--- src/rtl/io_halt_seq.sv ---
// io_halt_seq: stall/halt sequencer for the SIMPLE 16-bit pipeline.
// Freezes PC/IF/ID while an Input or Output instruction completes its
// external handshake, drains older instructions on Halt, and holds the
// core stopped after reset until a run request arrives.
module io_halt_seq #(
    parameter int unsigned DRAIN_CYCLES = 3
) (
    input  logic        clk,
    input  logic        rst,
    input  logic        run,
    input  logic        id_valid,
    input  logic        id_input,
    input  logic        id_output,
    input  logic        id_halt,
    input  logic [15:0] id_out_data,
    input  logic [15:0] ext_in_data,
    input  logic        ext_in_valid,
    output logic        ext_in_ready,
    output logic [15:0] ext_out_data,
    output logic        ext_out_valid,
    input  logic        ext_out_ready,
    output logic [15:0] in_data,
    output logic        stall,
    output logic        halted
);

    typedef enum logic [2:0] {
        ST_HALT     = 3'd0,
        ST_RUN      = 3'd1,
        ST_IN_WAIT  = 3'd2,
        ST_OUT_WAIT = 3'd3,
        ST_RELEASE  = 3'd4,
        ST_DRAIN    = 3'd5
    } state_t;

    // Counter reload: the last DRAIN cycle is the one that sees zero.
    localparam logic [3:0] DRAIN_LOAD = 4'(DRAIN_CYCLES - 1);

    state_t      state_r;
    state_t      state_s;
    logic [3:0]  drain_cnt_r;
    logic [3:0]  drain_cnt_s;
    logic [15:0] out_data_r;
    logic [15:0] in_data_r;
    logic        in_ready_r;
    logic        out_valid_r;
    logic        halted_r;

    logic        special_s;
    logic        stall_s;
    logic        out_load_s;
    logic        in_cap_s;

    // Next-state, drain counter and stall decode; halt outranks input outranks output.
    always_comb begin
        state_s     = state_r;
        drain_cnt_s = drain_cnt_r;
        stall_s     = 1'b1;
        special_s   = id_valid & (id_halt | id_input | id_output);
        out_load_s  = 1'b0;
        in_cap_s    = 1'b0;
        case (state_r)
            ST_HALT: begin
                if (run) begin
                    state_s = ST_RELEASE;
                end else begin
                    state_s = ST_HALT;
                end
            end
            ST_RUN: begin
                // Only state where the stall follows the decoder combinationally.
                stall_s = special_s;
                if (special_s) begin
                    if (id_halt) begin
                        state_s     = ST_DRAIN;
                        drain_cnt_s = DRAIN_LOAD;
                    end else if (id_input) begin
                        state_s = ST_IN_WAIT;
                    end else begin
                        state_s    = ST_OUT_WAIT;
                        out_load_s = 1'b1;
                    end
                end else begin
                    state_s = ST_RUN;
                end
            end
            ST_IN_WAIT: begin
                if (ext_in_valid) begin
                    state_s  = ST_RELEASE;
                    in_cap_s = 1'b1;
                end else begin
                    state_s = ST_IN_WAIT;
                end
            end
            ST_OUT_WAIT: begin
                if (ext_out_ready) begin
                    state_s = ST_RELEASE;
                end else begin
                    state_s = ST_OUT_WAIT;
                end
            end
            ST_RELEASE: begin
                // One unstalled cycle lets the held instruction leave ID;
                // its still-visible flags must not retrigger the sequencer.
                stall_s = 1'b0;
                state_s = ST_RUN;
            end
            ST_DRAIN: begin
                if (drain_cnt_r == 4'd0) begin
                    state_s = ST_HALT;
                end else begin
                    state_s     = ST_DRAIN;
                    drain_cnt_s = drain_cnt_r - 4'd1;
                end
            end
            default: begin
                state_s     = ST_HALT;
                drain_cnt_s = 4'd0;
            end
        endcase
    end

    // State, data and handshake registers; handshake/halted flags come from the next state so they are glitch-free.
    always_ff @(posedge clk) begin
        if (rst) begin
            state_r     <= ST_HALT;
            drain_cnt_r <= 4'd0;
            out_data_r  <= 16'h0000;
            in_data_r   <= 16'h0000;
            in_ready_r  <= 1'b0;
            out_valid_r <= 1'b0;
            halted_r    <= 1'b1;
        end else begin
            state_r     <= state_s;
            drain_cnt_r <= drain_cnt_s;
            if (out_load_s) begin
                out_data_r <= id_out_data;
            end
            if (in_cap_s) begin
                in_data_r <= ext_in_data;
            end
            in_ready_r  <= (state_s == ST_IN_WAIT);
            out_valid_r <= (state_s == ST_OUT_WAIT);
            halted_r    <= (state_s == ST_HALT);
        end
    end

    assign stall         = stall_s;
    assign halted        = halted_r;
    assign ext_in_ready  = in_ready_r;
    assign ext_out_valid = out_valid_r;
    assign ext_out_data  = out_data_r;
    assign in_data       = in_data_r;

endmodule

--- config.mk ---
export PLATFORM = asap7
export DESIGN_NAME = io_halt_seq
export DESIGN_NICKNAME = d
export VERILOG_FILES = /design/src/rtl/io_halt_seq.sv
export SDC_FILE = /design/constraint.sdc
export NUM_CORES = 1
export LEC_CHECK = 0
export BUFFER_PORTS_ARGS = -buffer_cell BUFx2_ASAP7_75t_R
export CORE_MARGIN = 1.5
export CORE_UTILIZATION = 50
export CORNER = BC
export CTS_CLUSTER_SIZE = 8
export DETAILED_ROUTE_END_ITERATION = 7
export PLACE_DENSITY = 0.8
export REMOVE_ABC_BUFFERS = 1
export SLEW_MARGIN = 20
export SYNTH_ARGS = -nofsm -noshare
export SYNTH_HDL_FRONTEND = slang
export SYNTH_SLANG_ARGS = --single-unit
--- constraint.sdc ---
# times in ps, capacitances in fF
create_clock -name clk -period 305 [get_ports clk]
set_input_delay 15.25 -clock clk [delete_from_list [all_inputs] [get_ports clk]]
set_output_delay 15.25 -clock clk [all_outputs]
set_load 1 [all_outputs]
==> flow_summary.toml, run 1 <==
[timing]
timing.hold.ws_ps = 5.928
final-hold-violation-count = 0
setup_ws_ps = 78.34
grt_setup_unrepaired = "no"
finalSetupViolCount = 0
period_minus_slack_ps = 226.7
fin_setup_tns_ps = 0
worst-slew-pin-transition_ps = 147.0
skew_ps = 3.559
max_freq_mhz = 4412
slew_viol_final = 0
fin_crit_sh_pct = 74.31
relSlewSlack_pct = 54.06

[finish]
antenna_cells = 0
num-fill-cells = 302
fin_cells = 368
nets = 354
synthToLayoutAreaGrowth_pct = 27.78
final_layout_size_suffix_gt1_share_pct = 56.37

[clocking]
clk_latency_ps = 39
ctsRootBufferMaster = "BUFx2"
htree_levels = 2
cts_setup_buffers = 0
cts_sinks = 42
postCtsHoldBufs = 19
clk_pin_slew_ps = 27
cts_tree = "built"
cts.repair.resized = 0
cts_buffer_depth = 2
cts_buffers = 5

[synth]
ys_warn_count = 1
ys_seq_elements = 42
ys_async_sr_fraction_pct = 0
synth_area_leader_cell = "DFFHQNx1"
synthCells = 224
synth_top_flop_cell = "DFFHQNx1"
synthTopCellsByArea = "DFFHQNx1 (42%), OA211x2 (15%), INVx1 (6.7%)"
ys_seq_area_share_pct = 42.42
synth_area_um2 = 28.87
avgSynthCellArea_um2 = 0.1289
synth_cell_types = 31
synth_top_area_share_pct = 42.42

[pwr]
p_per_area_nw_per_um2 = 10610
p_sw_share_pct = 24.10
peakVddDrop_uv = 3306
switchingPower_mw = 0.09434
combPwrFrac_pct = 13.9
p_int_mw = 0.2970
power_frac_seq_pct = 55.1
power_leakage_nw = 23.57
p_clk_share_pct = 31.0

[floorplanning]
dieArea_um2 = 112.3
io_pins = 77
placementRows = 27
die_w_um = 10.60
core_um2 = 55.11
initial_core_util_pct = 52.38
die_y_um = 10.60

[detailed_routing]
avgRoutedWirePerCell_um = 1.641
drt_iter0_markers = 72
ant_nets = 0
routed_wl_um = 604
routed_via_density = 6.163
first_pass_iters = 2
wl_m3_um = 261
routed-wl-m4_um = 53
m2_length_um = 237
drc = 0
vias = 2268

[global_route]
grt_pass1_wl_um = 963
grt_overflow_total = 0
grt_max_degree = 37
grt_pass1_vias = 2084
gr-usage-all-layers_pct = 6.548

[critical_path]
critPathTopFamily = "flip-flops"
required_ps = 335
crit_type = "register to register"
path_buf_inv = 1
worstSetupEndpointType = "register"
cp-start-kind = "register"
cp_slowest_stage_delay_ps = 80
r2r_start = "state_r[2]"
crit_start = "state_r[2]"
crit_arrival_ps = 257
path_max_fanout = 32
cp_slowest_cell = "DFFHQNx1"
path_cells = "NAND2x2 -> OR5x1 -> BUFx3 -> NAND2x1 -> OA211x2"

[worst_hold_path]
min-delay-start = "id_out_data[8]"
hp-class = "input pin to register"

[placement]
dp_slack_ps = 85.51
gp_congestion = 0.4990
dpl.hpwl_um = 452.9
portBuffers = 76
dp.cells = 341

[job]
maxCapViolCount = 0

[status]
status = "completed"
==> metrics by stage <==
stage | util (%) | power, mW | instance area, um2
after floorplan | - | 0.2527 | 27.43
after global placement | 62.99 | 0.2728 | 34.72
after detailed placement | 62.99 | 0.2731 | 34.72
after CTS | 66.93 | 0.3944 | 36.89
after global routing | 66.93 | 0.4027 | 36.89
final | 66.93 | 0.3914 | 36.89
==> power groups by stage <==
| stage | Combinational [mW] | Sequential (mW) | Clock [mW] |
|---|---|---|---|
| floorplan | 0.0264 | 0.226 | 0 |
| global placement | 0.0487 | 0.224 | 0 |
| detailed placement | 0.0489 | 0.224 | 0 |
| CTS | 0.0545 | 0.216 | 0.124 |
| global route | 0.0570 | 0.216 | 0.130 |
| finish | 0.0544 | 0.216 | 0.121 |
==> worst min-delay path, cell delays in order <==
cell and delay [ps]:
BUFx2 10, BUFx2 12, OA211x2 21
==> kinds of logic after synthesis <==
group                  synth area share (%)
AO/OA/AOI/OAI                         24.14
buffers and inverters                 12.07
flip-flops                            42.42
AND/OR/NAND/NOR                       21.36
==> per-layer routing <==
metal / vias to the layer above / part of all wire (%) / global-route usage [%]
M1: 925 / - / -
M7: - / 0 / 0
M5: 0 / 8.4 / 3.505
M2: 1160 / 39 / 14.17
M6: 0 / 0 / 0
M4: 48 / 8.8 / 2.128
M3: 135 / 43 / 12.31
==> placed cells by master, fill, tap and decap left out, drive strengths merged <==
master    n
OA221     1
NOR2      5
NAND2    21
AOI211    2
AOI21     2
NOR3      1
BUF     105
AND3      4
OA22      1
OA31      1
AO33      1
OA33      1
OA21      3
OR4       4
INV      46
OA211    36
AO31      1
OR3       3
AO21      2
AND4      2
AO211     1
OR5       2
AND2      2
DFFHQN   42
OR2      20
OAI21     3
AND5      2
==> final timing paths <==
path,slack (ps),end,cells past startpoint
max,78,ext_out_data[5],5
max reg2reg,78,ext_out_data[5],5
min reg2reg,42,drain_cnt_r[3],1
min,6,ext_out_data[8],3
==> sequential cells by signal, indices dropped and copies added (netlist names) <==
signal and flops:
ext_out_data 16, in_data 16, drain_cnt_r 4, state_r 3
ext_in_ready 1, ext_out_valid 1, halted 1
==> synth_stat cells (3+ instances only) <==
| cell type | n |
|---|---|
| OR2x2 | 20 |
| OR4x1 | 4 |
| INVx1 | 44 |
| OA21x2 | 3 |
| BUFx2 | 7 |
| OAI21x1 | 3 |
| AND3x1 | 4 |
| NAND2x1 | 19 |
| BUFx3 | 4 |
| OR3x1 | 3 |
| DFFHQNx1 | 42 |
| NOR2x1 | 5 |
| BUFx6f | 4 |
| OA211x2 | 36 |
==> layout make-up <==
class	instances	area, um2	area share, %
clock buffers	8	0.7873	2.134
repair buffers	97	7.100	19.25
multi-input cells	121	13.14	35.61
inverters	46	2.041	5.534
well taps	54	1.575	4.269
flip-flops and latches	42	12.25	33.20
(Power assumes the default switching activity.)
==> run 2: changes to the inputs <==
==> constraint.sdc (replaced) <==
# times in ps, capacitances in fF
create_clock -name clk -period 230 [get_ports clk]
set_input_delay 11.5 -clock clk [delete_from_list [all_inputs] [get_ports clk]]
set_output_delay 11.5 -clock clk [all_outputs]
set_load 1 [all_outputs]
==> flow_summary.toml, run 2 (synthesized netlist as in run 1, its figures left out) <==
[status]
status = "completed"

[pwr]
p_clk_share_pct = 30.9
switchingPower_mw = 0.1281
power_frac_seq_pct = 54.0
p_int_mw = 0.3981
p_per_area_nw_per_um2 = 13900
combPwrFrac_pct = 15.1
p_sw_share_pct = 24.35
peakVddDrop_uv = 3457
power_leakage_nw = 24.42

[worst_hold_path]
min_delay_path_depth = 3
min-delay-start = "id_out_data[13]"
hp-class = "input pin to register"
hold_path_end = "ext_out_data[13]"

[floorplanning]
die_y_um = 10.60
io_pins = 77
die_w_um = 10.60
dieArea_um2 = 112.3
core_um2 = 55.11
initial_core_util_pct = 52.38
placementRows = 27

[clocking]
cts_buffer_depth = 2
clk_pin_slew_ps = 28
cts_setup_buffers = 0
cts_buffers = 5
clk_latency_ps = 39
ctsRootBufferMaster = "BUFx2"
htree_levels = 2
cts_sinks = 42
cts_tree = "built"

[timing]
fin_crit_sh_pct = 84.83
worst-slew-pin-transition_ps = 82.15
final-hold-violation-count = 0
relSlewSlack_pct = 74.33
fin_setup_tns_ps = 0
grt_setup_unrepaired = "no"
period_minus_slack_ps = 195.1
slew_viol_final = 0
finalSetupViolCount = 0
skew_ps = 3.423
max_freq_mhz = 5126

[global_route]
grt_pass1_wl_um = 972
gr-usage-all-layers_pct = 6.643
grt_overflow_total = 0
grt_max_degree = 33
grt_pass1_vias = 2163

[detailed_routing]
first_pass_iters = 4
avgRoutedWirePerCell_um = 1.639
drt_iter0_markers = 67
ant_nets = 0
routed_via_density = 6.032
drc = 0
vias = 2292
routed_wl_um = 623

[critical_path]
r2r_start = "state_r[2]"
required_ps = 262
path_buf_inv = 1
rrSetupSlack_ps = 35
cp_slowest_cell = "DFFHQNx1"
cp_slowest_stage_delay_ps = 55
crit_type = "register to register"
critPathTopFamily = "simple AND/OR/NAND/NOR gates"
r2r_end = "ext_out_data[1]"
crit_arrival_ps = 227
cp-start-kind = "register"
path_cells = "NAND2x2 -> OR5x1 -> BUFx3 -> NAND2x1 -> OA211x2"
path_max_fanout = 32
ff2ff_path_depth = 5
worstSetupEndpointType = "register"

[finish]
multiInputGateArea_um2 = 13.14
mostFrequentLayoutCell = "BUFx2"
fin_cells = 380
seq_area_um2 = 12.25
antenna_cells = 0
synthToLayoutAreaGrowth_pct = 31.16
final_layout_size_suffix_gt1_share_pct = 57.98
layout_common_cells = "BUFx2 (110), INVx1 (44), DFFHQNx1 (42)"
num-fill-cells = 289
nets = 366

[placement]
dpl.hpwl_um = 463.2
portBuffers = 76
dp.cells = 344
gp_congestion = 0.5048

[job]
maxCapViolCount = 0
-- run 2: cell types whose count changed in the layout (fill, tap and decap cells not counted) --
| cell | delta |
|---|---|
| BUFx6f | +1 |
| BUFx2 | +9 |
| BUFx3 | +2 |
-- run 2: how the worst max path moves through the flow --
stage	start	to	slack, ps	cells after the start
5_1_grt	state_r[2]	ext_out_data[13]	31	5
6_report	state_r[2]	ext_out_data[1]	35	5
2_1_floorplan	state_r[2]	ext_out_data[0]	-17	3
3_5_place_dp	state_r[2]	ext_out_data[11]	40	5
3_3_place_gp	state_r[2]	ext_out_data[2]	42	5
4_1_cts	state_r[2]	ext_out_data[13]	41	5
-- run 2: worst register-to-register path, delay by kind of cell, from the launching register on --
family | cells | stage delay [ps]
AND/OR/NAND/NOR | 3 | 80
flip-flops | 1 | 55
buffers and inverters | 1 | 31
AO/OA/AOI/OAI | 1 | 22
-- run 2: timing repair --
action                    in CTS  in global routing
hold buffers                  19                  9
hold endpoints to repair      22                  9
gates resized for setup        0                  0
-- run 2: metrics by stage --
step	cell area [um2]	power, mW	utilization (%)	hold WS (ps)	setup slack (ps)
global placement	35.04	0.3641	63.57	28.88	41.96
CTS	37.21	0.5243	67.51	0.7637	40.85
floorplan	27.43	0.3351	-	6.234	-17.33
finish	37.86	0.5262	68.70	2.131	34.90
detailed placement	35.04	0.3645	63.57	29.07	40.45
global route	37.86	0.5401	68.70	-0.1767	31.25
-- run 2: power groups by stage --
stage               sequential, mW  clock (mW)  combinational [mW]
detailed placement           0.296           0              0.0689
CTS                          0.284       0.164              0.0763
global route                 0.285       0.172              0.0832
floorplan                    0.300           0              0.0351
global placement             0.295           0              0.0687
finish                       0.284       0.162              0.0795
-- run 2: cell type report --
type / count / area share [%]
inverter: 46 / 5.391
timing repair buffer: 109 / 21.33
clock buffer: 8 / 2.079
sequential: 42 / 32.34
tap: 54 / 4.159
multi-input combinational: 121 / 34.69
-- run 2: metal layers --
metal | track usage (%) | up-vias | wire, um
M1 | - | 949 | -
M7 | 0 | - | 0
M5 | 4.176 | 0 | 53
M4 | 2.019 | 47 | 56
M2 | 14.75 | 1158 | 241
M6 | 0 | 0 | 0
M3 | 11.81 | 138 | 271
==> run 3: changes to the inputs <==
--- a/config.mk
+++ b/config.mk
@@ -5,13 +5,14 @@
 export SDC_FILE = /design/constraint.sdc
 export NUM_CORES = 1
 export LEC_CHECK = 0
+export ABC_AREA = 1
 export BUFFER_PORTS_ARGS = -buffer_cell BUFx2_ASAP7_75t_R
 export CORE_MARGIN = 1.5
 export CORE_UTILIZATION = 50
 export CORNER = BC
 export CTS_CLUSTER_SIZE = 8
 export DETAILED_ROUTE_END_ITERATION = 7
-export PLACE_DENSITY = 0.8
+export PLACE_DENSITY = 0.79
 export REMOVE_ABC_BUFFERS = 1
 export SLEW_MARGIN = 20
 export SYNTH_ARGS = -nofsm -noshare
==> constraint.sdc (replaced) <==
# times in ps, capacitances in fF
create_clock -name clk -period 189 [get_ports clk]
set_input_delay 9.45 -clock clk [delete_from_list [all_inputs] [get_ports clk]]
set_output_delay 9.45 -clock clk [all_outputs]
set_load 1 [all_outputs]
==> flow_summary.toml, run 3 <==
[floorplanning]
initial_core_util_pct = 52.07
io_pins = 77
core_um2 = 59.19
die_w_um = 10.85
dieArea_um2 = 117.7
die_y_um = 10.85
placementRows = 28

[finish]
num-fill-cells = 314
synthToLayoutAreaGrowth_pct = 44.09
utilization_pct = 75.02
fin_area_um2 = 44.41
mostFrequentLayoutCell = "BUFx2"
final_layout_size_suffix_gt1_share_pct = 48.37
layout_common_cells = "BUFx2 (149), INVx1 (57), DFFHQNx1 (41)"
fin_cells = 455
antenna_cells = 0
seq_area_um2 = 12.26
multiInputGateArea_um2 = 14.48
nets = 439

[job]
maxCapViolCount = 0

[synth]
synth_area_leader_cell = "DFFHQNx1"
synth_cell_types = 25
ys_async_sr_fraction_pct = 0
synthCells = 245
synth.most_common_cell = "INVx1"
ys_warn_count = 1
ys_seq_elements = 42
synth_top_flop_cell = "DFFHQNx1"
synth_top_area_share_pct = 39.74
ys_seq_area_share_pct = 39.74
synth_area_um2 = 30.82
ys_top_cells_by_count = "INVx1 (57), DFFHQNx1 (42), OAI21x1 (39), AOI21x1 (36), NAND2x1 (12)"
synthTopCellsByArea = "DFFHQNx1 (40%), OAI21x1 (15%), AOI21x1 (14%)"
avgSynthCellArea_um2 = 0.1258

[global_route]
grtUsagem4_pct = 2.726
use_m2_pct = 14.05
grt_pass1_wl_um = 1105
grt.m3_usage_pct = 13.85
grt_max_degree = 17
grt-busiest-layer = "M2"
grt_overflow_total = 0
grt_pass1_vias = 2513
gr-usage-all-layers_pct = 6.874

[pwr]
power_leakage_nw = 27.37
combPwrFrac_pct = 20.1
p_clk_share_pct = 34.4
p_int_mw = 0.5812
peakVddDrop_uv = 6738
power_frac_seq_pct = 45.5
switchingPower_mw = 0.1961
power.total_mw = 0.7773
p_sw_share_pct = 25.22
p_per_area_nw_per_um2 = 17500

[detailed_routing]
wl_m3_um = 303
ant_nets = 0
avgRoutedWirePerCell_um = 1.391
first_pass_iters = 3
drt_iter0_markers = 28
routed_wl_um = 633
m2_length_um = 242
drc = 0
vias = 2428
routed-wl-m4_um = 51
routed_via_density = 5.336

[timing]
setup_ws_ps = 6.834
finalSetupViolCount = 0
worst-slew-pin-transition_ps = 59.19
period_minus_slack_ps = 182.2
final-hold-violation-count = 0
fin_crit_sh_pct = 96.38
max_freq_mhz = 5490
skew_ps = 3.544
slew_viol_final = 0
relSlewSlack_pct = 81.50

[critical_path]
required_ps = 180
cp-start-kind = "register"
worstSetupEndpointType = "output pin"
rrSetupSlack_ps = 9
crit_arrival_ps = 173
path_max_fanout = 5
crit_type = "register to output pin"

[clocking]
cts_buffer_depth = 2
cts_sinks = 42
ctsRootBufferMaster = "BUFx2"
cts_buffers = 5
clk_pin_slew_ps = 30
clk_latency_ps = 40
cts_tree = "built"
htree_levels = 2

[worst_hold_path]
hp-class = "input pin to register"

[placement]
portBuffers = 76
dpl.hpwl_um = 458.7
gp_congestion = 0.5426
dp.cells = 375
dpl_cell_area_um2 = 37.88
dp_slack_ps = 17.22

[status]
status = "completed"
run 3: timing repair:
| item | in CTS | in global routing |
|---|---|---|
| setup endpoints to repair | 0 | 1 |
| resized for setup | 0 | 1 |
| endpoints found under the hold margin | 36 | 0 |
| setup buffers | 0 | 4 |
| hold buffers | 68 | 0 |
run 3: layout make-up:
| cell class | count | share of cell area, % |
|---|---|---|
| inverter | 63 | 6.467 |
| timing repair buffer | 158 | 27.05 |
| tap | 56 | 3.677 |
| clock buffer | 8 | 2.594 |
| multi-input combinational | 128 | 32.60 |
| sequential | 42 | 27.61 |
run 3: kinds of logic after synthesis:
family | count (synthesis) | share of synthesized area [%]
compound gates | 81 | 30.32
xor+xnor | 1 | 0.5203
buf+inv | 75 | 13.29
flops | 42 | 39.74
simple gates | 46 | 16.13
run 3: power groups by stage:
stage	clock network [mW]	logic, mW	registers (mW)
2_1_floorplan	0	0.0800	0.368
3_5_place_dp	0	0.119	0.367
5_1_grt	0.279	0.164	0.354
4_1_cts	0.271	0.150	0.354
3_3_place_gp	0	0.119	0.367
6_report	0.268	0.156	0.354
run 3: layer usage:
metal  vias up  part of all wire [%]
M1        1058                     -
M2        1223                    38
M3         108                    48
M4          39                   8.1
M5           0                   5.7
M6           0                     0
M7           -                     0
run 3: worst paths after layout:
kind                  start          endpoint  cells past startpoint
min          id_out_data[8]   ext_out_data[8]                      5
max              state_r[1]             stall                      5
max reg2reg      state_r[1]  ext_out_data[12]                      8
min reg2reg     in_data[12]       in_data[12]                      1
run 3: metrics by stage:
stage	hold WS (ps)	setup TNS, ps
finish	1.945	0
global route	0.2027	-0.1313
CTS	0.7665	0
detailed placement	23.76	0
global placement	23.18	0
floorplan	4.184	-789.5
run 3: worst max-delay path: stages (launching register included):
cell and delay (ps):
DFFHQNx1 47, BUFx3 21, AND2x2 21, NAND2x1 12, AO21x1 17, BUFx2 14
